File: src/rtl/s953_pkg.sv
// Shared definitions for the s953 handshake sequencer: one-hot state encoding,
// default timing parameters and the counter-width helper.
package s953_pkg;

  typedef enum logic [5:0] {
    IDLE    = 6'b000000,
    RT_REQ  = 6'b000001,
    RT_XFER = 6'b000010,
    BM_REQ  = 6'b000100,
    BM_XFER = 6'b001000,
    DRAIN   = 6'b010000,
    ERR     = 6'b100000
  } state_e;

  // Plain vector so that illegal encodings stay representable and recoverable.
  typedef logic [5:0] state_t;

  localparam int BURST_DEF = 4;
  localparam int TMO_DEF   = 15;

  function automatic int width_for(input int n);
    return (n < 1) ? 1 : $clog2(n + 1);
  endfunction

  localparam int BEAT_W = width_for(BURST_DEF);
  localparam int TMO_W  = width_for(TMO_DEF);

endpackage

File: src/rtl/s953_hs_timer.sv
// Small up-counter with synchronous clear, count enable and a compare-to-limit flag;
// used both as the REQ timeout counter and as the burst beat counter.
module s953_hs_timer #(
  parameter int W = 4
) (
  input  logic         clk,
  input  logic         rst_n,
  input  logic         i_load,
  input  logic         i_en,
  input  logic [W-1:0] i_limit,
  output logic         o_expire
);

  logic [W-1:0] r_count;

  always_ff @(posedge clk) begin
    if (!rst_n)      r_count <= '0;
    else if (i_load) r_count <= '0;
    else if (i_en)   r_count <= r_count + 1'b1;
  end

  assign o_expire = (r_count == i_limit);

endmodule

File: src/rtl/s953_hs_sequencer.sv
// Registered handshake sequencer owning State_5..State_0: runs the Rt and Bm
// two-ready handshakes, emits per-beat acks, a wrapping beat total and a sticky timeout flag.
module s953_hs_sequencer
  import s953_pkg::*;
#(
  parameter int BURST = BURST_DEF,
  parameter int TMO   = TMO_DEF,
  parameter int CNT_W = 8
) (
  input  logic             clk,
  input  logic             rst_n,
  input  logic             want_rt,
  input  logic             rdy1_rt,
  input  logic             rdy2_rt,
  input  logic             want_bm,
  input  logic             rdy1_bm,
  input  logic             rdy2_bm,
  input  logic             full_i,
  input  logic             full_o,
  input  logic             in_done,
  input  logic [2:0]       prog,
  output logic [5:0]       state,
  output logic             ack_rt,
  output logic             ack_bm,
  output logic [CNT_W-1:0] xfer_cnt,
  output logic             err
);

  localparam int BW = width_for(BURST);
  localparam int TW = width_for(TMO);
  localparam logic [BW-1:0] BEAT_LAST = BW'(BURST - 1);
  localparam logic [TW-1:0] TMO_LIM   = TW'(TMO);

  state_t             r_state;
  logic               r_ack_rt;
  logic               r_ack_bm;
  logic [CNT_W-1:0]   r_xfer_cnt;
  logic               r_err;

  state_t w_next;
  logic   w_beat_rt;
  logic   w_beat_bm;
  logic   w_tmo_en;
  logic   w_tmo_load;
  logic   w_tmo_exp;
  logic   w_beat_load;
  logic   w_beat_last;
  logic   w_unused;

  assign w_unused = prog[1];

  // Both counters are held clear outside the states that use them, so each REQ
  // entry starts its timeout at zero and each XFER entry starts at beat zero.
  assign w_tmo_load  = (r_state != RT_REQ) && (r_state != BM_REQ);
  assign w_beat_load = (r_state != RT_XFER) && (r_state != BM_XFER);

  s953_hs_timer #(.W(TW)) u_tmo (
    .clk      (clk),
    .rst_n    (rst_n),
    .i_load   (w_tmo_load),
    .i_en     (w_tmo_en),
    .i_limit  (TMO_LIM),
    .o_expire (w_tmo_exp)
  );

  s953_hs_timer #(.W(BW)) u_beat (
    .clk      (clk),
    .rst_n    (rst_n),
    .i_load   (w_beat_load),
    .i_en     (w_beat_rt | w_beat_bm),
    .i_limit  (BEAT_LAST),
    .o_expire (w_beat_last)
  );

  always_comb begin
    w_next    = r_state;
    w_beat_rt = 1'b0;
    w_beat_bm = 1'b0;
    w_tmo_en  = 1'b0;
    case (r_state)
      IDLE: begin
        if (want_rt && !full_i && !full_o) w_next = RT_REQ;
        else if (want_bm && !full_o)       w_next = BM_REQ;
      end
      RT_REQ: begin
        if (!want_rt)                w_next = IDLE;
        else if (rdy1_rt && rdy2_rt) w_next = RT_XFER;
        else if (w_tmo_exp)          w_next = ERR;
        else                         w_tmo_en = 1'b1;
      end
      RT_XFER: begin
        w_beat_rt = !full_i;
        // in_done terminates the transfer even when full_i blocks the beat.
        if ((w_beat_rt && w_beat_last) || in_done) w_next = prog[2] ? DRAIN : IDLE;
      end
      BM_REQ: begin
        if (!want_bm)                w_next = IDLE;
        else if (rdy1_bm && rdy2_bm) w_next = BM_XFER;
        else if (w_tmo_exp)          w_next = ERR;
        else                         w_tmo_en = 1'b1;
      end
      BM_XFER: begin
        w_beat_bm = !full_o;
        if (w_beat_bm && w_beat_last) w_next = IDLE;
      end
      DRAIN: begin
        if (!full_i && !full_o) w_next = IDLE;
      end
      ERR: begin
        if (prog[0] && !want_rt && !want_bm) w_next = IDLE;
      end
      default: w_next = IDLE;
    endcase
  end

  always_ff @(posedge clk) begin
    if (!rst_n) begin
      r_state    <= IDLE;
      r_ack_rt   <= 1'b0;
      r_ack_bm   <= 1'b0;
      r_xfer_cnt <= '0;
      r_err      <= 1'b0;
    end else begin
      r_state  <= w_next;
      r_ack_rt <= w_beat_rt;
      r_ack_bm <= w_beat_bm;
      if (w_beat_rt || w_beat_bm) r_xfer_cnt <= r_xfer_cnt + 1'b1;
      if (w_next == ERR)                          r_err <= 1'b1;
      else if (r_state == ERR && w_next == IDLE)  r_err <= 1'b0;
    end
  end

  assign state    = r_state;
  assign ack_rt   = r_ack_rt;
  assign ack_bm   = r_ack_bm;
  assign xfer_cnt = r_xfer_cnt;
  assign err      = r_err;

endmodule

File: config.mk
export PLATFORM = asap7
export DESIGN_NAME = s953_hs_sequencer
export DESIGN_NICKNAME = d
export VERILOG_FILES = /design/src/rtl/s953_pkg.sv /design/src/rtl/s953_hs_timer.sv /design/src/rtl/s953_hs_sequencer.sv
export SDC_FILE = /design/constraint.sdc
export NUM_CORES = 1
export LEC_CHECK = 0
export ABC_CLOCK_PERIOD_IN_PS = 440
export BUFFER_PORTS_ARGS = -buffer_cell BUFx4_ASAP7_75t_R
export CAP_MARGIN = 25
export CORE_AREA = 1.2 1.2 7.4 7.6
export CORNER = BC
export DETAILED_ROUTE_END_ITERATION = 8
export DIE_AREA = 0 0 8.6 8.8
export PLACE_DENSITY = 0.69
export SLEW_MARGIN = 20
export SYNTH_ARGS = -nofsm -noshare
export SYNTH_HDL_FRONTEND = slang
export SYNTH_SLANG_ARGS = --single-unit
File: constraint.sdc
# times in ps, capacitances in fF
create_clock -name clk -period 440 [get_ports clk]
set_clock_uncertainty 20 [all_clocks]
set_input_delay 44 -clock clk [delete_from_list [all_inputs] [get_ports clk]]
set_output_delay 44 -clock clk [all_outputs]
set_load 2 [all_outputs]
---- Yosys cells after proc, flatten, opt, wreduce, memory -nomap -nowiden ----
Cells that the tools add are included.
storage, ports and cells
  register bits after elaboration ......... 24
  latch bits .............................. 0
  RAM bits ................................ 0
  bits in read-only memories .............. 0
  input bits .............................. 14
  output and inout bits ................... 17
  logic and storage cells ................. 72
  memories kept ........................... 0
operators by class
  add/subtract/negate cells ............... 3
  multiply operators ...................... 0
  div/mod/pow operators ................... 0
  magnitude comparators ................... 0
  equality and inequality tests ........... 13
  shift operators ......................... 0
  mux-type cells .......................... 23
  bitwise gates (word level) .............. 2
  reduce and logical (&&, ||, !) cells .... 24
operators by type and width
  kind                 number
  $mux 6               11
  $pmux 6 s7           1
  $logic_and 1x1->1    13
  $eq 6x6->1 const B   2
  $logic_not 6->1      2
  $mux 1               9
  $add 8x1->8 const B  1
  $eq 6x1->1 const B   1
  $eq 6x2->1 const B   1
  $eq 6x3->1 const B   1
  $eq 6x4->1 const B   1
  $eq 6x5->1 const B   1
  $ne 6x1->1 const B   1
  $ne 6x2->1 const B   1
  $ne 6x3->1 const B   1
  $ne 6x4->1 const B   1
  $mux 5               1
  $add 4x1->4 const B  1
  $eq 4x4->1 const B   1
  $logic_not 1->1      4
  $reduce_or 2->1      2
  $add 3x1->3 const B  1
  $eq 3x2->1 const B   1
  $logic_or 1x1->1     2
  4 further kinds      4

---- Depth between registers and ports, before layout ----
Gate-level depths: netlist of run 1.
  depth after elaboration ................. 9
  gate-level depth with buffers ........... 6
  depth with buffers taken out ............ 5

---- Hierarchy ----
From an unflattened synthesis of run 1, not the netlist that was laid out.
second synthesis, totals
  cell total of the unflattened synthesis .. 174
  area total of the unflattened synthesis .. 21.272 µm²
modules (own cells, without submodules)
  module                   instances  cells an instance  area each (µm²)  sequential area each (µm²)
  s953_hs_sequencer        1          125                14.697           4.957
  s953_hs_timer at u_tmo   1          28                 3.864            1.166
  s953_hs_timer at u_beat  1          21                 2.712            0.875

---- Least setup slack after synthesis of run 1 ----
OpenSTA, ideal clock, no wires.
  kind .................................... flip-flop to flip-flop
  start ................................... reg r_state[5] (netlist: state[5])
  end ..................................... reg r_xfer_cnt[4] (netlist: xfer_cnt[4])
  library setup time ...................... 15.2 ps
  data arrival time ....................... 185.7 ps
  data required time ...................... 404.8 ps
  slack ................................... 219.1 ps
  stages on the path, launching flop included .. 7
  path buffers ............................ 1
  period minus slack after synthesis ...... 220.9 ps
  cell sequence ........................... DFFHQNx1 -> AND4x2 -> AND4x2 -> AOI21x1 -> BUFx6f -> OAI21x1 -> AND3x2
on the way
  word-level cells in the longest chain between the ends .. 3
  elaborated cells between the ends (all ways) .. 5
  those cells by class .................... eq/ne: 2; mux: 2; reduce/logical: 1
ends and longest elaborated chain
  what                                      RTL line                  source
  from (decl)                               s953_hs_sequencer.sv:34   state_t r_state;
  from (signal assigned)                    s953_hs_sequencer.sv:124  r_state <= w_next;
  $eq 6x2->1 or $eq 6x4->1 (tied branches)  s953_hs_sequencer.sv:80   case (r_state)
  $mux 1                                    s953_hs_sequencer.sv:80
  $logic_or 1x1->1 *                        s953_hs_sequencer.sv:127  if (w_beat_rt || w_beat_bm) r_xfer_cnt <= r_xfer_cnt + 1'b1;
  to (signal assigned)                      s953_hs_sequencer.sv:127
  to (decl)                                 s953_hs_sequencer.sv:37   logic [CNT_W-1:0] r_xfer_cnt;
Mark *: on every way between the ends. The rest lies on a longest branch, timed or not.
A chain may end at the register's enable or synchronous reset.

---- Final worst setup path of run 1 ----
  start ................................... reg r_state[5] (netlist: state[5])
  end ..................................... reg r_xfer_cnt[0] (netlist: xfer_cnt[0])
Same word-level chain as after synthesis.

==> impl_summary.txt, run 1 <==
----------------------------------------------------
[STA]
  Final Critical Period ... 237 ps
  Slew Limit Fails ... 0
  Maximum clock frequency ... between 4000 and 5000 MHz
  Final setup violating endpoints ... 0
  Slew at the pin closest to its max-slew limit ... between 100 and 150 ps
  Final cycle utilization of the critical path ... 0.538
  Max transition margin ... 0.666
  Number of failing hold endpoints at the final stage ... 0
  Setup Total Neg Slack ... 0 ps
  RSZ-0062 raised after global routing ... no

[Min path]
  Worst hold path startpoint ... full_o
  Worst hold-check path type ... in2reg

[Clocking]
  Resized cells post-CTS ... 0
  Setup fix buffers added after clock tree synthesis ... 0
  TritonCTS clock tree ... built
  # clock sinks ... 24
  H-tree Lvls ... 1
  Hold-fix buffers at CTS ... 0
  Maximum number of buffers from clock root to sink ... 2
  Total clock buffers created by CTS ... 3
  Clock insertion delay at the later pin of the skew report ... approximately 37 ps
  Post-CTS clock slew at the launch and capture registers of the worst setup and hold paths ... 31 ps
  Clock root buffer ... BUFx2_ASAP7_75t_R

[Die]
  Height of the chip ... between 8 and 9 microns
  Ports ... 31
  Horizontal die dimension ... 8.60 microns
  Initial core utilization ... 0.481
  Placeable core region ... 38.2 sq um
  Number of rows created at floorplan ... 23
  Floorplan die area ... between 70 and 80 sq um

[Worst setup path]
  Kind of cell with the highest combined delay on the critical path ... simple AND/OR/NAND/NOR gates
  Worst path slowest cell ... DFFHQNx1_ASAP7_75t_R
  Maximum fanout along the worst path ... 17
  Crit Path Class ... reg2reg
  WP data arrival ... 248 ps
  Required time reported for the critical path endpoint ... 451 ps
  Startpoint type of the worst setup path ... flop
  Critical path endpoint category ... flop
  Most used cell along the critical path ... AND4x2_ASAP7_75t_R
  List of cells traversed by the critical path ... AND4x2, AND4x2, AOI21x1, XNOR2x2, AND2x2
  Source of the critical timing path ... state[5]
  CP bufs+invs ... 0
  CP peak stage delay ... 57 ps
  Startpoint of the lowest-slack register-to-register path ... state[5]

[Cells and area]
  Number of nets in the final layout ... around 200
  Most frequent cells in the layout ... INVx1_ASAP7_75t_R, BUFx4_ASAP7_75t_R, DFFHQNx1_ASAP7_75t_R, OA21x2_ASAP7_75t_R, AND2x2_ASAP7_75t_R
  Number of fill cells in the layout ... 229
  Post-route core utilization ... 0.593
  Area Overhead vs Synth ... 23.2%
  Diode count ... 0
  Final Non-Filler Cells ... 226
  Share of post-route cells with drive strength above 1 ... 0.433
  Area used by multi-input combinational logic ... roughly 10 sq um
  FF/Latch Area ... between 6 and 7 sq um

[Placed design]
  Dpl cells ... 222
  Post-detailed-placement half-perimeter wirelength ... 272 microns
  Count of port buffers added during placement ... 29
  Global placer's final weighted congestion ... 0.484

[Detailed routing]
  DRC marker count from the first detailed-route iteration ... 26
  Uppermost signal routing layer after detailed routing ... M5
  Antenna viol nets, final ... 0
  Total wire length ... 343 microns
  M3 routed wirelength ... 162 microns
  Wire length per cell ... 1.52 microns
  Wire length on M2 ... 142 microns
  Routed wl M4 ... 22 microns
  TritonRoute pass-1 iters ... 3
  Number of design rule violations left after detail routing ... 0
  Per-cell via count in the routed design ... 6.18
  Vias after detailed routing ... 1396

[Logic synthesis]
  Count of cell types in the netlist ... 25
  Post-synthesis instance area ... 18.4 sq um
  Synth warn ... 1
  Mean instance size in the synthesized netlist ... 0.122 sq um
  Net count after synthesis ... about 170
  Fraction of the yosys area taken by sequential cells ... 0.381
  Register bit count reported by yosys ... 24
  Mapped Cells ... 151

[Pwr]
  Sequential cell fraction of total power ... 0.599
  Internal power component ... 105 uW
  Portion of total power attributed to combinational logic ... 0.106
  Worst supply voltage drop on vdd ... 1.66 mV
  Clock group share of total power ... 0.295
  Reported leakage power ... roughly 0.015 uW
  Total power draw ... 138 uW
  Sw Pwr ... 33.3 uW
  Switching Fraction ... 0.241
  Pwr/cell area ... roughly 6100 nW/um^2

[Global route]
  Gr usage total ... 0.0572
  Maximum number of pins on one net before global-route repair ... 25
  Wire length of the first global-routing pass ... 570 microns
  GRT overflow ... 0
  Vias in the first global route ... about 1400

[Run status]
  Run status ... finished, final reports clean

[Job]
  Total of max-cap violations ... 0

----------------------------------------------------
flip-flops by register name (all words and copies together) (netlist names):
register / flops
ack_rt: 1
u_beat.r_count: 3
err: 1
state: 6
u_tmo.r_count: 4
xfer_cnt: 8
ack_bm: 1
tightest hold or removal path: stages:
cell and delay [ps]:
BUFx4_ASAP7_75t_R 15, INVx1_ASAP7_75t_R 6, AND3x1_ASAP7_75t_R 11
per-stage QoR:
stage          hold WS, ps  setup WS (ps)  cell area, sq um
2_1_floorplan         26.0            219              18.4
3_3_place_gp          26.7            204              22.3
5_1_grt               5.51            195              22.7
6_report              6.16            203              22.7
3_5_place_dp          27.1            202              22.3
4_1_cts               5.98            204              22.7
kinds of logic (layout without fill, tap and decap cells):
group | count (synthesis) | in the layout | share of synthesized area
AO/OA/AOI/OAI | 34 | 34 | 0.199
flip-flops | 24 | 24 | 0.381
XOR/XNOR | 3 | 3 | 0.0262
AND/OR/NAND/NOR | 57 | 57 | 0.305
buffers and inverters | 33 | 62 | 0.0888
power by group through the flow:
| stage | sequential, uW | clock, uW | combinational, uW |
|---|---|---|---|
| floorplan | 86.1 | 0 | 8.57 |
| global placement | 86.1 | 0 | 14.5 |
| detailed placement | 86.1 | 0 | 14.6 |
| CTS | 82.9 | 40.9 | 14.6 |
| global route | 83.0 | 43.1 | 15.2 |
| finish | 82.9 | 40.8 | 14.6 |
cell type report:
cell class	instances	share of cell area
clock buffer	4	0.0148
inverter	29	0.0560
multi-input combinational	94	0.431
sequential	24	0.309
tap	46	0.0592
timing repair buffer	29	0.131
final timing paths:
check / end / slack (ps) / cells past startpoint
setup / recovery: xfer_cnt[0] / 203 / 5
setup reg to reg: xfer_cnt[0] / 203 / 5
hold reg to reg: u_tmo.r_count[3] / 28 / 2
hold / removal: ack_bm / 6 / 3
Yosys cell counts, drive strengths merged:
library cell,instances,share of area
AND2,10,0.048
AND3,9,0.044
AND4,9,0.055
AND5,5,0.032
AO21,5,0.024
AO32,5,0.032
AOI21,2,0.013
BUF,4,0.020
DFFHQN,24,0.38
INV,29,0.069
NAND2,4,0.019
NOR2,2,0.0095
NOR3,2,0.017
OA21,11,0.061
OA211,5,0.032
OAI21,6,0.038
OR2,7,0.033
OR3,5,0.025
OR4,3,0.017
OR5,1,0.0063
XNOR2,3,0.026
per-layer routing:
metal  up-vias  global-route usage
M7           -                   0
M6           0                   0
M2         734               0.118
M1         584                   -
M5           0              0.0245
M3          62               0.116
M4          16              0.0197
Note: power is estimated with default switching activity, not from simulation.
==> run 2, diff against run 1 <==
- ABC_CLOCK_PERIOD_IN_PS: 440 -> 190
- CORE_AREA: 1.2 1.2 7.4 7.6 -> 1.2 1.2 7.5 7.7
- DIE_AREA: 0 0 8.6 8.8 -> 0 0 8.7 8.9
- PLACE_DENSITY: 0.69 -> 0.7
- clock period: 440 -> 190 ps (I/O delays scaled with it)
==> impl_summary.txt, run 2 (synthesis gave the netlist of run 1 again) <==
----------------------------------------------------
[Run status]
  Run status ... finished with violations
  Failing checks ... setup timing

[STA]
  Slew Limit Fails ... 0
  Final Critical Period ... 203 ps
  Final Worst Setup Slack ... -13.0 ps
  RSZ-0062 raised after global routing ... yes
  Final setup violating endpoints ... 13
  Number of failing hold endpoints at the final stage ... 0
  Maximum clock frequency ... 4930 MHz
  Final cycle utilization of the critical path ... 1.07
  Slew at the pin closest to its max-slew limit ... 41.5 ps
  Max transition margin ... 0.870
  Final hold slack ... between 3 and 4 ps

[Detailed routing]
  Antenna viol nets, final ... 0
  Per-cell via count in the routed design ... 5.90
  Number of design rule violations left after detail routing ... 0
  DRC marker count from the first detailed-route iteration ... 15
  Wire length per cell ... 1.53 microns
  Total wire length ... 391 microns
  TritonRoute pass-1 iters ... 3
  Vias after detailed routing ... 1510

[Cells and area]
  Area Overhead vs Synth ... 38.2%
  Post-route cell area ... 25.4 sq um
  Number of nets in the final layout ... around 230
  Final Non-Filler Cells ... 256
  Number of fill cells in the layout ... 225
  Number of flip-flops under the largest register name ... 8
  Diode count ... 0
  Most frequent cells in the layout ... INVx1_ASAP7_75t_R, BUFx4_ASAP7_75t_R, DFFHQNx1_ASAP7_75t_R, BUFx3_ASAP7_75t_R, BUFx2_ASAP7_75t_R
  Share of post-route cells with drive strength above 1 ... 0.533

[Global route]
  GRT overflow ... 0
  Maximum number of pins on one net before global-route repair ... 25
  Vias in the first global route ... 1495
  Wire length of the first global-routing pass ... 645 microns
  Gr usage total ... 0.0637

[Worst setup path]
  List of cells traversed by the critical path ... AND4x2, AND5x2, OA21x2, XNOR2x2, AND3x1
  Startpoint of the lowest-slack register-to-register path ... state[5]
  Crit Path Class ... reg2reg
  WP data arrival ... about 210 ps
  Required time reported for the critical path endpoint ... 199 ps
  Critical path endpoint category ... flop
  Source of the critical timing path ... state[5]
  Worst Reg-to-Reg Cells ... 5
  CP peak stage delay ... a little under 50 ps
  Startpoint type of the worst setup path ... flop
  Worst reg-to-reg setup slack ... -13 ps
  Maximum fanout along the worst path ... 5
  Worst path slowest cell ... DFFHQNx2_ASAP7_75t_R

[Die]
  Height of the chip ... between 8 and 9 microns
  Initial core utilization ... 0.477
  Floorplan die area ... 77.4 sq um
  Horizontal die dimension ... 8.70 microns
  Ports ... 31
  Placeable core region ... just under 40 sq um
  Number of rows created at floorplan ... 23

[Placed design]
  Post-detailed-placement half-perimeter wirelength ... approximately 300 microns
  Count of port buffers added during placement ... 29
  Global placer's final weighted congestion ... 0.487
  Dpl cells ... 238
  Post-detailed-placement cell area ... 23.8 sq um

[Pwr]
  Reported leakage power ... approximately 0.018 uW
  Pwr/cell area ... about 13000 nW/um^2
  Worst supply voltage drop on vdd ... about 4.7 mV

[Min path]
  Worst hold path startpoint ... want_rt
  Worst hold-check path type ... in2reg
  Worst hold path cell count ... 4

[Job]
  Total of max-cap violations ... 0

[Clocking]
  Maximum number of buffers from clock root to sink ... 2
  Clock insertion delay at the later pin of the skew report ... 38 ps
  Total clock buffers created by CTS ... 3
  Post-CTS clock slew at the launch and capture registers of the worst setup and hold paths ... a little over 30 ps
  # clock sinks ... 24
  TritonCTS clock tree ... built
  H-tree Lvls ... 1
  Clock root buffer ... BUFx2_ASAP7_75t_R

----------------------------------------------------
[run 2: cell count changes in the layout (fill, tap and decap cells not counted), sizes merged]
cell / previous run / this run
BUF: 33 / 62
INV: 29 / 30
[run 2: area by class of cell]
| type | instances | area [sq um] | area share |
|---|---|---|---|
| multi-input combinational | 94 | 10.0 | 0.394 |
| sequential | 24 | 7.01 | 0.276 |
| timing repair buffer | 59 | 5.48 | 0.216 |
| tap | 46 | 1.34 | 0.0528 |
| inverter | 29 | 1.27 | 0.0499 |
| clock buffer | 3 | 0.219 | 0.00861 |
| clock inverter | 1 | 0.0729 | 0.00287 |
[run 2: final timing paths]
check	to
worst max-delay path	u_tmo.r_count[0]
worst min register to register	u_tmo.r_count[3]
worst max register to register	u_tmo.r_count[0]
worst min-delay path	state[0]
[run 2: power by group]
| group | total (uW) | switching, uW | internal, uW |
|---|---|---|---|
| registers | 191 | 0.587 | 191 |
| logic | 46.3 | 19.4 | 26.9 |
| clock network | 86.9 | 62.1 | 24.8 |
[run 2: critical path: cells and delay by family (launching register included)]
kind            cells  cell delay [ps]
simple gates        3               82
flops               1               48
xor+xnor            1               23
compound gates      1               22
[run 2: layer usage]
metal,vias up,wire length (microns),track usage
M1,644,-,-
M2,771,147,0.130
M3,72,199,0.134
M4,23,28,0.0226
M5,0,16,0.0213
M6,0,0,0
M7,-,0,0
[run 2: stage by stage]
stage           util  TNS [ps]  power [uW]  worst slack [ps]
2_1_floorplan      -      -300         219             -28.0
3_3_place_gp   0.617      -134         238             -17.7
3_5_place_dp   0.617      -160         238             -20.5
4_1_cts        0.653      -119         325             -12.2
5_1_grt        0.659      -161         334             -14.4
6_report       0.659      -123         324             -13.0
[run 2: what timing repair did]
action	4_1_cts	5_1_grt
endpoints found under the setup margin	15	17
setup buffers	2	1
endpoints found under the hold margin	14	1
gates cloned	1	0
resized for setup	1	3
pin swaps	7	8
hold buffers	9	1
==> run 3, diff against run 2 <==
- CELL_PAD_IN_SITES_DETAIL_PLACEMENT: unset -> 1
- CELL_PAD_IN_SITES_GLOBAL_PLACEMENT: unset -> 2
- CORE_AREA: 1.2 1.2 7.5 7.7 -> 1.2 1.2 9.1 9.3
- CTS_CLUSTER_SIZE: unset -> 12
- DIE_AREA: 0 0 8.7 8.9 -> 0 0 10.3 10.5
- PLACE_DENSITY: 0.7 -> 0.71
==> impl_summary.txt, run 3 (synthesis gave the netlist of run 1 again) <==
----------------------------------------------------
[Run status]
  Run status ... finished with violations
  Failing checks ... setup timing

[STA]
  Maximum clock frequency ... between 4000 and 5000 MHz
  Max transition margin ... 0.871
  Final Critical Period ... between 200 and 250 ps
  Number of failing hold endpoints at the final stage ... 0
  Final Worst Setup Slack ... -14.9 ps
  Slew Limit Fails ... 0
  Final setup violating endpoints ... 15
  Slew at the pin closest to its max-slew limit ... 41.4 ps
  Final cycle utilization of the critical path ... 1.08
  RSZ-0062 raised after global routing ... yes

[Global route]
  Vias in the first global route ... 1589
  Maximum number of pins on one net before global-route repair ... 25
  Wire length of the first global-routing pass ... 741 microns
  GRT overflow ... 0
  Gr usage total ... 0.0517

[Worst setup path]
  CP peak stage delay ... 48 ps
  Worst Reg-to-Reg Cells ... 6
  Crit Path Class ... reg2reg
  Most used cell along the critical path ... AND4x2_ASAP7_75t_R
  Worst reg-to-reg setup slack ... -15 ps
  WP data arrival ... 215 ps
  Maximum fanout along the worst path ... 10
  Reg-to-reg endpoint ... xfer_cnt[4]
  Startpoint type of the worst setup path ... flop
  List of cells traversed by the critical path ... AND4x2, AND4x2, AOI21x1, BUFx6f, OAI21x1, AND3x2
  Critical path endpoint category ... flop
  Required time reported for the critical path endpoint ... 200 ps
  CP bufs+invs ... 1
  Worst path slowest cell ... DFFHQNx2_ASAP7_75t_R
  Kind of cell with the highest combined delay on the critical path ... simple AND/OR/NAND/NOR gates
  Startpoint of the lowest-slack register-to-register path ... state[5]

[Min path]
  Worst hold path cell count ... 4
  Worst hold-check path type ... in2reg
  Worst hold path startpoint ... full_i
  Worst Hold Endpoint ... ack_rt

[Pwr]
  Pwr/cell area ... roughly 12000 nW/um^2
  Reported leakage power ... around 0.019 uW
  Internal power component ... ~240 uW
  Sequential cell fraction of total power ... 0.583
  Sw Pwr ... approximately 86 uW
  Portion of total power attributed to combinational logic ... 0.143
  Clock group share of total power ... 0.274
  Switching Fraction ... 0.262
  Worst supply voltage drop on vdd ... 3.08 mV

[Clocking]
  Clock insertion delay at the later pin of the skew report ... between 30 and 40 ps
  Total clock buffers created by CTS ... 3
  # clock sinks ... 24
  Maximum number of buffers from clock root to sink ... 2
  Post-CTS clock slew at the launch and capture registers of the worst setup and hold paths ... 32 ps
  H-tree Lvls ... 1
  Clock root buffer ... BUFx2_ASAP7_75t_R
  TritonCTS clock tree ... built

[Detailed routing]
  M3 routed wirelength ... 228 microns
  Number of design rule violations left after detail routing ... 0
  Antenna viol nets, final ... 0
  Vias after detailed routing ... 1575
  Per-cell via count in the routed design ... 5.81
  Total wire length ... around 460 microns
  Routed wl M4 ... 32 microns
  TritonRoute pass-1 iters ... 2
  DRC marker count from the first detailed-route iteration ... slightly below 50
  Wire length per cell ... 1.68 microns
  Wire length on M2 ... 185 microns

[Die]
  Initial core utilization ... 0.300
  Floorplan die area ... 108 sq um
  Height of the chip ... ~11 microns
  Ports ... 31
  Placeable core region ... 61.3 sq um
  Number of rows created at floorplan ... 29
  Horizontal die dimension ... 10.3 microns

[Cells and area]
  Diode count ... 0
  Number of nets in the final layout ... 228
  Most frequent cells in the layout ... BUFx4_ASAP7_75t_R, INVx1_ASAP7_75t_R, BUFx3_ASAP7_75t_R, DFFHQNx1_ASAP7_75t_R
  Most common cell after layout, fill and taps aside ... BUFx4_ASAP7_75t_R
  Post-route core utilization ... 0.430
  Number of flip-flops under the largest register name ... 8
  Share of post-route cells with drive strength above 1 ... 0.554
  Area Overhead vs Synth ... 43.5%
  Final Non-Filler Cells ... 271
  Number of fill cells in the layout ... just over 400

[Placed design]
  Global placer's final weighted congestion ... between 0.5 and 0.6
  Count of port buffers added during placement ... 29
  Dpl cells ... 254
  Post-detailed-placement half-perimeter wirelength ... around 350 microns

[Job]
  Total of max-cap violations ... 0

----------------------------------------------------
## run 3: layer usage
layer / vias to the layer above / global-route usage / share of wire
M3: 64 / 0.106 / 0.50
M1: 650 / - / -
M2: 849 / 0.109 / 0.41
M6: 0 / 0 / 0
M4: 12 / 0.0219 / 0.070
M7: - / 0 / 0
M5: 0 / 0.0128 / 0.018
## run 3: what timing repair did
action | 4_1_cts | 5_1_grt
setup buffers | 3 | 2
pin swaps | 8 | 6
hold buffers | 8 | 0
endpoints found under the setup margin | 16 | 19
gates resized for setup | 3 | 5
hold endpoints to repair | 15 | 0
## run 3: power groups by stage
stage	Sequential (uW)	Clock (uW)	Combinational (uW)
6_report	191	89.8	46.9
5_1_grt	191	96.3	48.8
4_1_cts	191	90.9	45.1
3_5_place_dp	199	0	40.4
3_3_place_gp	199	0	40.0
2_1_floorplan	199	0	19.8
## run 3: final cells by class
cell class / instances / area (sq um) / share of cell area
Multi-Input combinational cell: 94 / 10.3 / 0.390
Sequential cell: 24 / 7.01 / 0.266
Timing Repair Buffer: 62 / 5.79 / 0.219
Tap cell: 58 / 1.69 / 0.0641
Inverter: 29 / 1.30 / 0.0492
Clock buffer: 3 / 0.219 / 0.00829
Clock inverter: 1 / 0.0729 / 0.00276
## run 3: stage by stage
step                      hold WS, ps  total power, uW  setup TNS [ps]  instance area (sq um)  worst slack (ps)
after CTS                       0.359              327            -139                   26.0             -13.6
final                           0.820              328            -140                   26.4             -14.9
after global placement           23.1              239            -159                   24.5             -18.4
after detailed placement         23.5              239            -201                   24.5             -23.5
after floorplan                  3.57              219            -300                   18.4             -28.0
after global routing             1.79              336            -205                   26.4             -19.4
## run 3: how the worst max path moves through the flow
stage	from	endpoint	slack, ps	cells after the start
floorplan	state[5]	xfer_cnt[4]	-28	6
global placement	state[5]	u_tmo.r_count[2]	-18	5
detailed placement	state[4]	u_tmo.r_count[2]	-24	5
CTS	state[5]	xfer_cnt[4]	-14	6
global route	state[5]	xfer_cnt[4]	-19	6
finish	state[5]	xfer_cnt[4]	-15	6
## run 3: worst register-to-register path, delay by kind of cell, from the launching register on
family	cells	stage delay [ps]
compound gates	2	26
buf+inv	1	20
flops	1	48
simple gates	3	85
